[src/rtl/mips_pkg.sv]
// rtl/mips_pkg.sv - shared MIPS definitions: fetch FSM states, reset PC, instruction fields, opcodes
package mips_pkg;

    typedef enum logic [1:0] {
        S_REQ  = 2'd0,
        S_WAIT = 2'd1,
        S_DROP = 2'd2,
        S_HALT = 2'd3
    } fetch_state_t;

    localparam logic [31:0] DEFAULT_RESET_PC = 32'h0000_0000;

    localparam int OPCODE_MSB = 31;
    localparam int OPCODE_LSB = 26;
    localparam int FUNC_MSB   = 5;
    localparam int FUNC_LSB   = 0;

    localparam logic [5:0] OP_RTYPE = 6'h00;
    localparam logic [5:0] OP_J     = 6'h02;
    localparam logic [5:0] OP_JAL   = 6'h03;
    localparam logic [5:0] OP_BEQ   = 6'h04;
    localparam logic [5:0] OP_BNE   = 6'h05;
    localparam logic [5:0] OP_ADDI  = 6'h08;
    localparam logic [5:0] OP_LW    = 6'h23;
    localparam logic [5:0] OP_SW    = 6'h2B;

    localparam logic [5:0] FN_JR  = 6'h08;
    localparam logic [5:0] FN_ADD = 6'h20;
    localparam logic [5:0] FN_SUB = 6'h22;
    localparam logic [5:0] FN_AND = 6'h24;
    localparam logic [5:0] FN_OR  = 6'h25;
    localparam logic [5:0] FN_SLT = 6'h2A;

    function automatic logic [5:0] opcode_of(input logic [31:0] instr);
        return instr[OPCODE_MSB:OPCODE_LSB];
    endfunction

    function automatic logic [5:0] func_of(input logic [31:0] instr);
        return instr[FUNC_MSB:FUNC_LSB];
    endfunction

endpackage

[src/rtl/fetch_slot.sv]
// rtl/fetch_slot.sv - single-entry valid/ready output register holding a fetched instruction and its PC
module fetch_slot (
    input  logic        clk,
    input  logic        rst,
    input  logic        load,
    input  logic        flush,
    input  logic        ready,
    input  logic [31:0] load_instr,
    input  logic [31:0] load_pc,
    output logic        valid,
    output logic [31:0] instr,
    output logic [31:0] pc,
    output logic [31:0] pc_plus4
);

    // Flush wins over a same-cycle load so a redirect discards the arriving word.
    always_ff @(posedge clk) begin
        if (rst) begin
            valid <= 1'b0;
            instr <= 32'h0;
            pc    <= 32'h0;
        end else if (flush) begin
            valid <= 1'b0;
        end else if (load) begin
            valid <= 1'b1;
            instr <= load_instr;
            pc    <= load_pc;
        end else if (ready) begin
            valid <= 1'b0;
        end
    end

    assign pc_plus4 = pc + 32'd4;

endmodule

[src/rtl/instr_fetch.sv]
// rtl/instr_fetch.sv - MIPS fetch stage: PC, single outstanding imem read, redirect flush; option FETCH_ALIGN_CHECK_EN
module instr_fetch
    import mips_pkg::*;
#(
    parameter logic [31:0] RESET_PC = DEFAULT_RESET_PC
) (
    input  logic        clk,
    input  logic        rst,
    output logic        imem_req,
    output logic [31:0] imem_addr,
    input  logic        imem_rvalid,
    input  logic [31:0] imem_rdata,
    input  logic        redirect_valid,
    input  logic [31:0] redirect_pc,
    output logic        id_valid,
    input  logic        id_ready,
    output logic [31:0] id_instr,
    output logic [31:0] id_pc,
    output logic [31:0] id_pc_plus4,
    output logic        fetch_misalign
);

    fetch_state_t state, state_next;
    logic [31:0]  pc, pc_next;
    logic [31:0]  redirect_target;
    logic         redirect_take;
    logic         misalign_hit;
    logic         req_now;
    logic         outstanding;
    logic         slot_load;
    logic         slot_flush;

    assign redirect_take = redirect_valid && (state != S_HALT);

`ifdef FETCH_ALIGN_CHECK_EN
    assign redirect_target = redirect_pc;
    assign misalign_hit    = redirect_take && (redirect_pc[1:0] != 2'b00);

    always_ff @(posedge clk) begin
        if (rst)
            fetch_misalign <= 1'b0;
        else if (misalign_hit)
            fetch_misalign <= 1'b1;
    end
`else
    logic unused_redirect_lsb;
    assign unused_redirect_lsb = ^redirect_pc[1:0];
    assign redirect_target     = {redirect_pc[31:2], 2'b00};
    assign misalign_hit        = 1'b0;
    assign fetch_misalign      = 1'b0;
`endif

    always_comb begin
        req_now     = !rst && (state == S_REQ) && (!id_valid || id_ready);
        state_next  = state;
        pc_next     = pc;
        slot_load   = 1'b0;
        slot_flush  = 1'b0;
        outstanding = 1'b0;

        case (state)
            S_REQ:  if (req_now) state_next = S_WAIT;
            S_WAIT: if (imem_rvalid) begin
                        slot_load  = 1'b1;
                        pc_next    = pc + 32'd4;
                        state_next = S_REQ;
                    end
            S_DROP: if (imem_rvalid) state_next = S_REQ;
            default: state_next = S_HALT;
        endcase

        // A redirect must still account for a read that stays in flight past this cycle.
        if (redirect_take) begin
            slot_load   = 1'b0;
            slot_flush  = 1'b1;
            outstanding = ((state == S_WAIT || state == S_DROP) && !imem_rvalid)
                        || ((state == S_REQ) && req_now);
            if (misalign_hit) begin
                pc_next    = pc;
                state_next = S_HALT;
            end else begin
                pc_next    = redirect_target;
                state_next = outstanding ? S_DROP : S_REQ;
            end
        end
    end

    always_ff @(posedge clk) begin
        if (rst) begin
            state <= S_REQ;
            pc    <= RESET_PC;
        end else begin
            state <= state_next;
            pc    <= pc_next;
        end
    end

    assign imem_req  = req_now;
    assign imem_addr = pc;

    fetch_slot u_slot (
        .clk        (clk),
        .rst        (rst),
        .load       (slot_load),
        .flush      (slot_flush),
        .ready      (id_ready),
        .load_instr (imem_rdata),
        .load_pc    (pc),
        .valid      (id_valid),
        .instr      (id_instr),
        .pc         (id_pc),
        .pc_plus4   (id_pc_plus4)
    );

endmodule

[config.mk]
export PLATFORM = asap7
export DESIGN_NAME = instr_fetch
export DESIGN_NICKNAME = d
export VERILOG_FILES = /design/src/rtl/mips_pkg.sv /design/src/rtl/fetch_slot.sv /design/src/rtl/instr_fetch.sv
export SDC_FILE = /design/constraint.sdc
export NUM_CORES = 1
export LEC_CHECK = 0
export BUFFER_PORTS_ARGS = -buffer_cell BUFx4_ASAP7_75t_R
export CORE_MARGIN = 1
export CORE_UTILIZATION = 45
export CORNER = TC
export DETAILED_ROUTE_END_ITERATION = 8
export GPL_ROUTABILITY_DRIVEN = 0
export GPL_TIMING_DRIVEN = 0
export PLACE_DENSITY_LB_ADDON = 0.25
export SYNTH_ARGS = -nofsm -noshare
export SYNTH_HDL_FRONTEND = slang
export SYNTH_HIERARCHICAL = 1
export SYNTH_MINIMUM_KEEP_SIZE = 0
export SYNTH_SLANG_ARGS = --single-unit
[constraint.sdc]
# times in ps, capacitances in fF
create_clock -name clk -period 360 [get_ports clk]
set_clock_uncertainty 10 [all_clocks]
set_input_delay 36 -clock clk [delete_from_list [all_inputs] [get_ports clk]]
set_output_delay 36 -clock clk [all_outputs]
set_load 5 [all_outputs]
==> impl_metrics.py, run 1 <==
metrics = {
    "clocking": {
        "clk_pin_slew_worst_paths_ps": 29,
        "tritoncts.num_buffers": 9,
        "cts_num_sinks": 97,
        "tritoncts": "done",
        "worstSkewPairLatency_ps": 66,
        "clock_tree.root_cell": "BUFx4_ASAP7_75t_R",
        "h_tree_levels": 3,
        "clk_path_buf_depth": 2,
    },
    "critical_path": {
        "crit_type": "flip-flop to output port",
        "rr_startpoint": "state[0]",
        "cp_slowest_cell": "DFFHQNx1_ASAP7_75t_R",
        "cp_common_cell": "OR4x1_ASAP7_75t_R",
        "worst_path_largest_cell_delay_ps": 62,
        "critical_path_peak_fanout": 4,
        "crit_chain": "OR4x1 -> OR4x1 -> OR3x2 -> OR5x1 -> XNOR2x1 -> BUFx6f",
        "worstRegToRegCells": 9,
        "timing.critical_path.buf_inv": 1,
        "crit_path_start": "u_slot/pc[18]",
        "rr_endpoint": "u_slot/pc[28]",
        "startpoint_type": "flip-flop",
        "ff2ff_setup_slack_ps": 11,
        "critical_path_required_ps": 314,
        "arrival_time_reported_for_the_critical_path_endpoint_ps": 368,
        "worst_path_dominant_cell_family": "simple AND/OR/NAND/NOR gates",
        "end_kind": "output port",
    },
    "grt": {
        "grt_use_total_pct": 11.6,
        "globalRoute.totalOverflow": 0,
        "grt_first_pass_wirelength_mm": 3.38,
        "grt_start_max_net_pins": 20,
        "via_count_of_the_first_global_routing_pass": 6668,
    },
    "logic_synthesis": {
        "yosysWarningCount": 33,
        "synth.distinct_cells": 36,
        "post_syn_area_um2": 76.5,
        "synth-seq-cells": 97,
        "seq_area_frac_synth_pct": 37.0,
        "postSynthAreaPerCell_um2": 0.122,
        "syn_inst": 626,
    },
    "hold_path": {
        "hold_path_startpoint": "redirect_pc[26]",
        "whs_endpoint": "imem_addr[26]",
        "holdCritPathClass": "input pin to flip-flop",
        "hold_path_depth": 4,
    },
    "power": {
        "p_switching_uw": 187,
        "share_seq_of_total_power_pct": 50.5,
        "gate_power_share_pct": 20.1,
        "pd_cells_nw_per_um2": 6280,
        "power_uw": 672,
        "clockPowerShare_pct": 29.4,
        "leakagePower_uw": 0.122,
        "switching_share_pct": 27.9,
        "ir_worst_vdd_uv": 2310,
        "internal-power_uw": 485,
    },
    "timing": {
        "timing.final.ws_setup_ps": -53.6,
        "setup-violations-final": 23,
        "hold_vio_cnt_final": 0,
        "period_minus_slack_ps": 414,
        "timing.max_slew.rel_slack_pct": 74.0,
        "final_max_slew_viol_count": 0,
        "finalCritPeriodShare_pct": 115,
        "fmax_mhz": 2420,
        "setup_repair_after_global_routing_missed_its_margin": "yes",
        "final_hold_slack_ps": 2.71,
        "tightest_slew_ps": 83.4,
    },
    "die": {
        "die_width_um": 15.0,
        "floorplan.die.height_um": 15.0,
        "floorplan.die_area_um2": 226,
        "core-area_um2": 164,
        "std_cell_rows": 47,
        "floorplan.initialDensity_pct": 46.5,
        "num_io_pins": 200,
    },
    "run_status": {
        "violations": "negative setup slack",
        "outcome": "complete, but fails checks",
    },
    "routing": {
        "drt.antenna.violating_nets": 0,
        "violation_count_after_the_first_detailed_routing_iteration": 194,
        "drtPass1Iterations": 4,
        "avgViaCountPerCell": 7.07,
        "routedWlPerCell_um": 2.21,
        "aggregate_routed_wire_length_mm": 2.20,
        "route.vias.total": 7036,
        "drc": 0,
    },
    "final_layout": {
        "share_of_post_route_cells_with_drive_strength_above_1_pct": 51.5,
        "syn2layout_area_growth_pct": 39.8,
        "net_total_in_the_final_layout": 965,
        "num_antenna_cells": 0,
    },
    "placement": {
        "hpwl_mm": 1.69,
        "place_ws_ps": -36.8,
        "portBuffers": 194,
    },
    "job": {
        "max-cap-violations": 0,
    },
}
## cell type report
type,count,area [um^2]
fill,872,57.5
multi-input combinational,369,39.9
sequential,97,28.3
timing repair buffer,257,25.5
inverter,111,4.90
buffer,46,3.51
tap,94,2.74
clock buffer,13,1.62
clock inverter,3,0.248
tie,5,0.219
## registers in the layout, summed over array words and instances, names as in the netlist
register and flops:
imem_addr 30, u_slot/valid 1, state 2, u_slot/pc 32, u_slot/instr 32
## kinds of logic (layout without fill, tap and decap cells)
family / after synthesis / after routing / synth area share [%]
flops: 97 / 97 / 37.0
simple gates: 120 / 120 / 15.0
compound gates: 229 / 229 / 32.6
xor+xnor: 20 / 20 / 4.23
buf+inv: 159 / 430 / 11.1
other cells: 1 / 5 / 0.0572
## cells in the mapped netlist
cell type / instances / area share (%)
OR3x2_ASAP7_75t_R: 1 / 0.13
NOR2x1_ASAP7_75t_R: 17 / 1.9
AO22x1_ASAP7_75t_R: 13 / 2.2
OR5x1_ASAP7_75t_R: 7 / 1.1
OA21x2_ASAP7_75t_R: 24 / 3.2
BUFx6f_ASAP7_75t_R: 2 / 0.38
AND5x1_ASAP7_75t_R: 1 / 0.15
AOI21x1_ASAP7_75t_R: 12 / 1.8
INVx1_ASAP7_75t_R: 110 / 6.3
BUFx2_ASAP7_75t_R: 46 / 4.4
AO211x2_ASAP7_75t_R: 1 / 0.30
AOI211x1_ASAP7_75t_R: 3 / 0.69
AND4x1_ASAP7_75t_R: 4 / 0.53
OR4x1_ASAP7_75t_R: 21 / 2.8
OR3x1_ASAP7_75t_R: 25 / 2.9
AO221x1_ASAP7_75t_R: 2 / 0.38
DFFHQNx1_ASAP7_75t_R: 97 / 37
NOR3x1_ASAP7_75t_R: 3 / 0.63
INVx2_ASAP7_75t_R: 1 / 0.076
OR2x2_ASAP7_75t_R: 6 / 0.69
AND2x2_ASAP7_75t_R: 15 / 1.7
OA211x2_ASAP7_75t_R: 70 / 11
XNOR2x1_ASAP7_75t_R: 2 / 0.46
AOI22x1_ASAP7_75t_R: 2 / 0.38
OR4x2_ASAP7_75t_R: 2 / 0.30
AO222x2_ASAP7_75t_R: 2 / 0.46
AO32x1_ASAP7_75t_R: 14 / 2.1
OAI22x1_ASAP7_75t_R: 2 / 0.38
TIELOx1_ASAP7_75t_R: 1 / 0.057
NAND2x1_ASAP7_75t_R: 7 / 0.80
AO21x1_ASAP7_75t_R: 74 / 8.5
AND3x1_ASAP7_75t_R: 9 / 1.0
XOR2x2_ASAP7_75t_R: 1 / 0.21
OR2x4_ASAP7_75t_R: 2 / 0.30
OAI21x1_ASAP7_75t_R: 10 / 1.5
XNOR2x2_ASAP7_75t_R: 17 / 3.6
## power groups by stage
stage | sequential [uW] | clock, uW | combinational [uW]
2_1_floorplan | 352 | 0 | 76.4
3_3_place_gp | 353 | 0 | 123
3_5_place_dp | 354 | 0 | 125
4_1_cts | 339 | 199 | 134
5_1_grt | 340 | 207 | 140
6_report | 339 | 197 | 135
## worst register-to-register path: stages, from the launching register on
cell and delay, ps:
DFFHQNx1_ASAP7_75t_R 59, INVx1_ASAP7_75t_R 21, AND3x2_ASAP7_75t_R 41, NAND2x1_ASAP7_75t_R 23
INVx1_ASAP7_75t_R 17, BUFx3_ASAP7_75t_R 36, BUFx3_ASAP7_75t_R 41, BUFx2_ASAP7_75t_R 39
AO21x1_ASAP7_75t_R 23, OA211x2_ASAP7_75t_R 27
## how the worst max path moves through the flow
stage	endpoint	slack (ps)	cells past startpoint
after floorplan	id_pc_plus4[31]	-5	6
after global placement	u_slot/instr[5]	-31	9
after detailed placement	u_slot/pc[4]	-37	10
after CTS	id_pc_plus4[31]	-65	7
after global routing	id_pc_plus4[31]	-62	6
final	id_pc_plus4[31]	-54	6
## timing repair
action | 4_1_cts | 5_1_grt
pin swaps | 15 | 14
gates resized for setup | 26 | 19
hold endpoints to repair | 38 | 1
setup endpoints to repair | 86 | 82
hold buffers | 38 | 1
setup buffers | 16 | 8
## per-stage QoR
stage / util (%) / std cells / setup TNS, ps / cell area (um^2)
floorplan: - / 630 / -5.30 / 76.7
global placement: 60.3 / 918 / -1879 / 99.2
detailed placement: 60.3 / 918 / -2140 / 99.2
CTS: 64.3 / 987 / -1025 / 106
global route: 65.0 / 995 / -977 / 107
finish: 65.0 / 995 / -794 / 107
## cell usage in the layout (no fill, tap or decap), drive strengths merged
cell type  count
AND2          15
AND3           9
AND4           4
AND5           1
AO21          74
AO211          1
AO22          13
AO221          2
AO222          2
AO32          14
AOI21         12
AOI211         3
AOI22          2
BUF          316
DFFHQN        97
INV          114
NAND2          7
NOR2          17
NOR3           3
OA21          24
OA211         70
OAI21         10
OAI22          2
OR2            8
OR3           26
OR4           23
OR5            7
TIELO          5
XNOR2         19
XOR2           1
## routing by layer
metal / vias to the layer above / global-route usage (%) / routed length (um)
M7: - / 0 / 0
M5: 0 / 3.85 / 94
M6: 0 / 0 / 0
M1: 2729 / - / -
M2: 3686 / 24.8 / 786
M3: 502 / 24.1 / 1090
M4: 119 / 3.29 / 222
Note: power is estimated with default switching activity, not from simulation.
==> run 2: changes to the inputs <==
Settings changed: ABC_AREA set to 1, SKIP_LAST_GASP set to 1.
==> impl_metrics.py, run 2 <==
metrics = {
    "final_layout": {
        "area.sequential_um2": 28.4,
        "layout.core_utilization_pct": 62.3,
        "syn2layout_area_growth_pct": 36.6,
        "num_antenna_cells": 0,
        "net_total_in_the_final_layout": 1132,
        "mostFrequentLayoutCells": "194 x BUFx4_ASAP7_75t_R, 139 x NAND2x1_ASAP7_75t_R, 110 x INVx1_ASAP7_75t_R, 88 x DFFHQNx1_ASAP7_75t_R, 87 x NOR2x1_ASAP7_75t_R",
        "layout.cells.most_common": "BUFx4_ASAP7_75t_R",
        "multi_input_area_um2": 53.5,
        "share_of_post_route_cells_with_drive_strength_above_1_pct": 49.9,
        "layout.filler_cells": 1127,
        "final_cell_count_no_fill": 1172,
    },
    "routing": {
        "drtPass1Iterations": 4,
        "avgViaCountPerCell": 6.34,
        "routedWlPerCell_um": 1.88,
        "drc": 0,
        "drt.antenna.violating_nets": 0,
        "aggregate_routed_wire_length_mm": 2.21,
        "violation_count_after_the_first_detailed_routing_iteration": 114,
        "route.vias.total": 7431,
    },
    "power": {
        "share_seq_of_total_power_pct": 48.8,
        "internal-power_uw": 491,
        "pd_cells_nw_per_um2": 5720,
        "ir_worst_vdd_uv": 2440,
        "clockPowerShare_pct": 29.1,
        "p_switching_uw": 214,
        "switching_share_pct": 30.3,
        "leakagePower_uw": 0.131,
        "gate_power_share_pct": 22.1,
    },
    "critical_path": {
        "crit_type": "flip-flop to output port",
        "rr_startpoint": "state[0]",
        "worstRegToRegCells": 8,
        "startpoint_type": "flip-flop",
        "rr_endpoint": "u_slot/pc[24]",
        "ff2ff_setup_slack_ps": 14,
        "arrival_time_reported_for_the_critical_path_endpoint_ps": 314,
        "critical_path_required_ps": 314,
        "end_kind": "output port",
        "critical_path_peak_fanout": 4,
    },
    "timing": {
        "period_minus_slack_ps": 360,
        "timing.final.ws_setup_ps": -0.245,
        "hold_vio_cnt_final": 0,
        "setup_repair_after_global_routing_missed_its_margin": "yes",
        "setup-violations-final": 1,
        "fmax_mhz": 2780,
        "final_max_slew_viol_count": 0,
        "tightest_slew_ps": 75.5,
        "timing.max_slew.rel_slack_pct": 76.4,
        "finalCritPeriodShare_pct": 100,
    },
    "run_status": {
        "violations": "negative setup slack",
        "outcome": "complete, but fails checks",
    },
    "die": {
        "num_io_pins": 200,
        "floorplan.die.height_um": 16.2,
        "core-area_um2": 198,
        "floorplan.die_area_um2": 261,
        "std_cell_rows": 52,
        "die_width_um": 16.2,
        "floorplan.initialDensity_pct": 45.6,
    },
    "clocking": {
        "tritoncts": "done",
        "cts_num_sinks": 97,
        "clock_tree.root_cell": "BUFx4_ASAP7_75t_R",
        "clk_pin_slew_worst_paths_ps": 31,
        "worstSkewPairLatency_ps": 69,
        "tritoncts.num_buffers": 9,
        "h_tree_levels": 3,
        "clk_path_buf_depth": 2,
    },
    "placement": {
        "place_ws_ps": -5.41,
        "hpwl_mm": 1.79,
        "post-place-cells": 1064,
        "portBuffers": 194,
    },
    "logic_synthesis": {
        "postSynthAreaPerCell_um2": 0.118,
        "synth_top_cell_area_share_pct": 31.4,
        "synth_most_common_cell": "NAND2x1_ASAP7_75t_R",
        "yosysWarningCount": 33,
        "synth_top_flop_cell": "DFFHQNx1_ASAP7_75t_R",
        "synth.distinct_cells": 32,
        "synth-seq-cells": 97,
        "seq_area_frac_synth_pct": 31.4,
        "syn_inst": 762,
        "post_synth_main_area_contributors": "DFFHQNx1_ASAP7_75t_R 31%, NAND2x1_ASAP7_75t_R 14%, OA211x2_ASAP7_75t_R 8.7%",
        "synth_common_cells": "140 x NAND2x1_ASAP7_75t_R, 110 x INVx1_ASAP7_75t_R, 97 x DFFHQNx1_ASAP7_75t_R, 88 x NOR2x1_ASAP7_75t_R, 67 x OA211x2_ASAP7_75t_R",
        "synth_largest_area_cell": "DFFHQNx1_ASAP7_75t_R",
        "post_syn_area_um2": 90.2,
        "postSynth.asyncResetShare_pct": 0,
    },
    "hold_path": {
        "hold_path_depth": 4,
        "whs_endpoint": "imem_addr[31]",
        "holdCritPathClass": "input pin to flip-flop",
        "hold_path_startpoint": "redirect_pc[31]",
    },
    "grt": {
        "via_count_of_the_first_global_routing_pass": 7174,
        "grt_use_total_pct": 10.2,
        "grt_start_max_net_pins": 18,
        "grt_first_pass_wirelength_mm": 3.46,
        "globalRoute.totalOverflow": 0,
    },
    "job": {
        "max-cap-violations": 0,
    },
}
## run 2: metal layers
layer  wire (um)  global-route usage, %  vias up
M1             -                      -     3013
M2           825                   21.9     3889
M3          1100                   21.3      403
M4           180                   2.72      126
M5           105                   3.52        0
M6             0                      0        0
M7             0                      0        -
## run 2: what timing repair did
| item | CTS | global route |
|---|---|---|
| hold endpoints to repair | 46 | 6 |
| resized for setup | 11 | 17 |
| pin swaps | 9 | 11 |
| hold buffers | 48 | 6 |
| setup buffers | 29 | 9 |
| setup endpoints to repair | 63 | 71 |
## run 2: cells by family after synthesis
family | count (synthesis) | share of synthesized area, %
compound gates | 163 | 21.0
other cells | 1 | 0.0485
simple gates | 321 | 33.8
flops | 97 | 31.4
xor+xnor | 24 | 4.29
buf+inv | 156 | 9.41
## run 2: through the flow
step / hold slack [ps] / total power (uW) / setup TNS (ps) / area [um^2]
after CTS: 0.406 / 704 / -6.75 / 122
after global routing: 0.476 / 720 / -94.8 / 123
after global placement: 60.1 / 500 / -18.8 / 113
after detailed placement: 59.8 / 501 / -67.6 / 113
after floorplan: 34.0 / 448 / 0 / 90.3
final: 2.29 / 704 / -0.245 / 123
## run 2: critical path, stage by stage (launching register included)
cell and delay (ps):
DFFHQNx1_ASAP7_75t_R 72, NOR2x1_ASAP7_75t_R 33, NAND2x2_ASAP7_75t_R 25, NOR2x2_ASAP7_75t_R 19, NAND2x2_ASAP7_75t_R 20, BUFx3_ASAP7_75t_R 21, XOR2x2_ASAP7_75t_R 25, BUFx4_ASAP7_75t_R 30
## run 2: worst max-delay path by stage
stage	start	to
after floorplan	state[1]	u_slot/instr[14]
after global placement	state[1]	u_slot/instr[15]
after detailed placement	state[1]	u_slot/instr[16]
after CTS	u_slot/pc[11]	id_pc_plus4[21]
after global routing	u_slot/pc[12]	id_pc_plus4[21]
final	u_slot/pc[16]	id_pc_plus4[18]
## run 2: cell type report
cell class / count / area share [%]
tie cells: 5 / 0.178
inverters: 118 / 4.30
clock buffers: 11 / 1.16
flip-flops and latches: 97 / 23.1
plain buffers: 38 / 2.59
clock inverters: 5 / 0.592
well taps: 104 / 2.46
multi-input cells: 508 / 43.4
repair buffers: 286 / 22.3
## run 2: power groups by stage
stage               Clock (uW)  Combinational (uW)  Sequential, uW
floorplan                    0                91.3             357
global placement             0                 142             358
detailed placement           0                 143             358
CTS                        206                 154             344
global route               214                 162             344
finish                     205                 156             344
==> run 3: changes to the inputs <==
Settings changed: BUFFER_PORTS_ARGS -buffer_cell BUFx4_ASAP7_75t_R to not set, CELL_PAD_IN_SITES_DETAIL_PLACEMENT set to 1, CELL_PAD_IN_SITES_GLOBAL_PLACEMENT set to 1, CORE_UTILIZATION 45 to 44, DONT_BUFFER_PORTS set to 1, SETUP_SLACK_MARGIN set to 10.0.
==> impl_metrics.py, run 3 (synthesized netlist as in run 2, its figures left out) <==
metrics = {
    "clocking": {
        "worstSkewPairLatency_ps": 69,
        "clk_pin_slew_worst_paths_ps": 33,
        "cts_num_sinks": 97,
        "tritoncts": "done",
        "clock_tree.root_cell": "BUFx4_ASAP7_75t_R",
        "h_tree_levels": 3,
        "tritoncts.num_buffers": 9,
        "clk_path_buf_depth": 2,
    },
    "power": {
        "p_switching_uw": 229,
        "power_uw": 685,
        "leakagePower_uw": 0.0996,
        "gate_power_share_pct": 20.8,
        "internal-power_uw": 456,
        "ir_worst_vdd_uv": 2220,
        "switching_share_pct": 33.4,
        "pd_cells_nw_per_um2": 6180,
        "share_seq_of_total_power_pct": 50.3,
        "clockPowerShare_pct": 28.9,
    },
    "run_status": {
        "violations": "negative setup slack",
        "outcome": "complete, but fails checks",
    },
    "placement": {
        "hpwl_mm": 1.86,
        "place_ws_ps": -11.5,
        "portBuffers": 0,
        "post-place-cells": 870,
    },
    "routing": {
        "dr_wl_m4_um": 201,
        "routedWlPerCell_um": 2.33,
        "drc": 0,
        "avgViaCountPerCell": 6.72,
        "drt.antenna.violating_nets": 0,
        "violation_count_after_the_first_detailed_routing_iteration": 117,
        "drtPass1Iterations": 4,
        "route.vias.total": 7234,
        "routedLengthm2_um": 910,
        "m3_wirelength_mm": 1.26,
        "top_layer": "M5",
        "aggregate_routed_wire_length_mm": 2.50,
    },
    "timing": {
        "hold_vio_cnt_final": 0,
        "timing.final.ws_setup_ps": -11.0,
        "final_max_slew_viol_count": 0,
        "period_minus_slack_ps": 371,
        "timing.max_slew.rel_slack_pct": 68.8,
        "finalCritPeriodShare_pct": 103,
        "fmax_mhz": 2700,
        "tightest_slew_ps": 100,
        "setup-violations-final": 16,
        "setup_repair_after_global_routing_missed_its_margin": "yes",
    },
    "critical_path": {
        "ff2ff_setup_slack_ps": 20,
        "end_kind": "output port",
        "critical_path_peak_fanout": 5,
        "critical_path_required_ps": 314,
        "arrival_time_reported_for_the_critical_path_endpoint_ps": 325,
        "crit_type": "flip-flop to output port",
        "startpoint_type": "flip-flop",
    },
    "final_layout": {
        "syn2layout_area_growth_pct": 23.0,
        "area.sequential_um2": 28.3,
        "layout.core_utilization_pct": 55.4,
        "share_of_post_route_cells_with_drive_strength_above_1_pct": 44.8,
        "final_cell_count_no_fill": 1076,
        "layout.cells.most_common": "BUFx2_ASAP7_75t_R",
        "multi_input_area_um2": 53.9,
        "net_total_in_the_final_layout": 1036,
        "num_antenna_cells": 0,
        "layout.filler_cells": 1542,
        "mostFrequentLayoutCells": "199 x BUFx2_ASAP7_75t_R, 138 x NAND2x1_ASAP7_75t_R, 110 x INVx1_ASAP7_75t_R, 96 x DFFHQNx1_ASAP7_75t_R, 82 x NOR2x1_ASAP7_75t_R",
    },
    "die": {
        "std_cell_rows": 52,
        "floorplan.die.height_um": 16.3,
        "floorplan.die_area_um2": 266,
        "num_io_pins": 200,
        "core-area_um2": 200,
        "die_width_um": 16.3,
        "floorplan.initialDensity_pct": 45.0,
    },
    "hold_path": {
        "holdCritPathClass": "input pin to flip-flop",
    },
    "grt": {
        "via_count_of_the_first_global_routing_pass": 7423,
        "grt_start_max_net_pins": 20,
        "globalRoute.totalOverflow": 0,
        "grt_use_total_pct": 11.4,
        "grt_first_pass_wirelength_mm": 3.83,
    },
    "job": {
        "max-cap-violations": 0,
    },
}
-- run 3: what timing repair did --
action,in CTS,in global routing
endpoints found under the hold margin,65,0
setup endpoints to repair,86,86
cloned,0,0
resized for setup,8,13
setup buffers,10,4
hold buffers,176,0
pin swaps,8,9
-- run 3: power by group through the flow --
| stage | combinational [uW] | clock, uW | sequential, uW |
|---|---|---|---|
| floorplan | 91.3 | 0 | 357 |
| global placement | 102 | 0 | 358 |
| detailed placement | 103 | 0 | 359 |
| CTS | 140 | 200 | 344 |
| global route | 149 | 209 | 345 |
| finish | 143 | 198 | 344 |
-- run 3: critical path, cell delays in order, from the launching register on --
cell                  delay (ps)
DFFHQNx2_ASAP7_75t_R          89
NOR2x2_ASAP7_75t_R            30
NAND2x2_ASAP7_75t_R           28
NOR2x2_ASAP7_75t_R            26
NAND2x2_ASAP7_75t_R           21
NOR2x1_ASAP7_75t_R            15
XOR2x2_ASAP7_75t_R            45
-- run 3: per-layer routing --
metal	global-route usage (%)	up-vias
M3	24.7	383
M4	3.01	123
M1	-	2821
M6	0	0
M2	23.5	3907
M7	0	-
M5	4.14	0
-- run 3: worst paths after layout --
kind / from / end / cells after the start
worst max-delay path: u_slot/pc[2] / id_pc_plus4[22] / 6
worst min-delay path: imem_rvalid / state[1] / 4
worst max register to register: state[1] / u_slot/pc[23] / 10
worst min register to register: u_slot/pc[0] / u_slot/pc[0] / 2
-- run 3: final cells by class --
class,instances,area share [%]
flip-flops and latches,97,25.5
well taps,104,2.74
clock buffers,10,0.934
repair buffers,190,12.7
inverters,118,4.77
tie cells,5,0.197
clock inverters,6,1.43
multi-input cells,508,48.6
plain buffers,38,3.14
-- run 3: stage by stage --
step / TNS, ps / instance area [um^2] / hold slack, ps
after detailed placement: -400 / 93.4 / 35.2
after CTS: -112 / 110 / 2.29
after global routing: -346 / 111 / 2.74
after floorplan: 0 / 90.3 / 34.0
final: -89.5 / 111 / 7.19
after global placement: -196 / 93.4 / 35.0
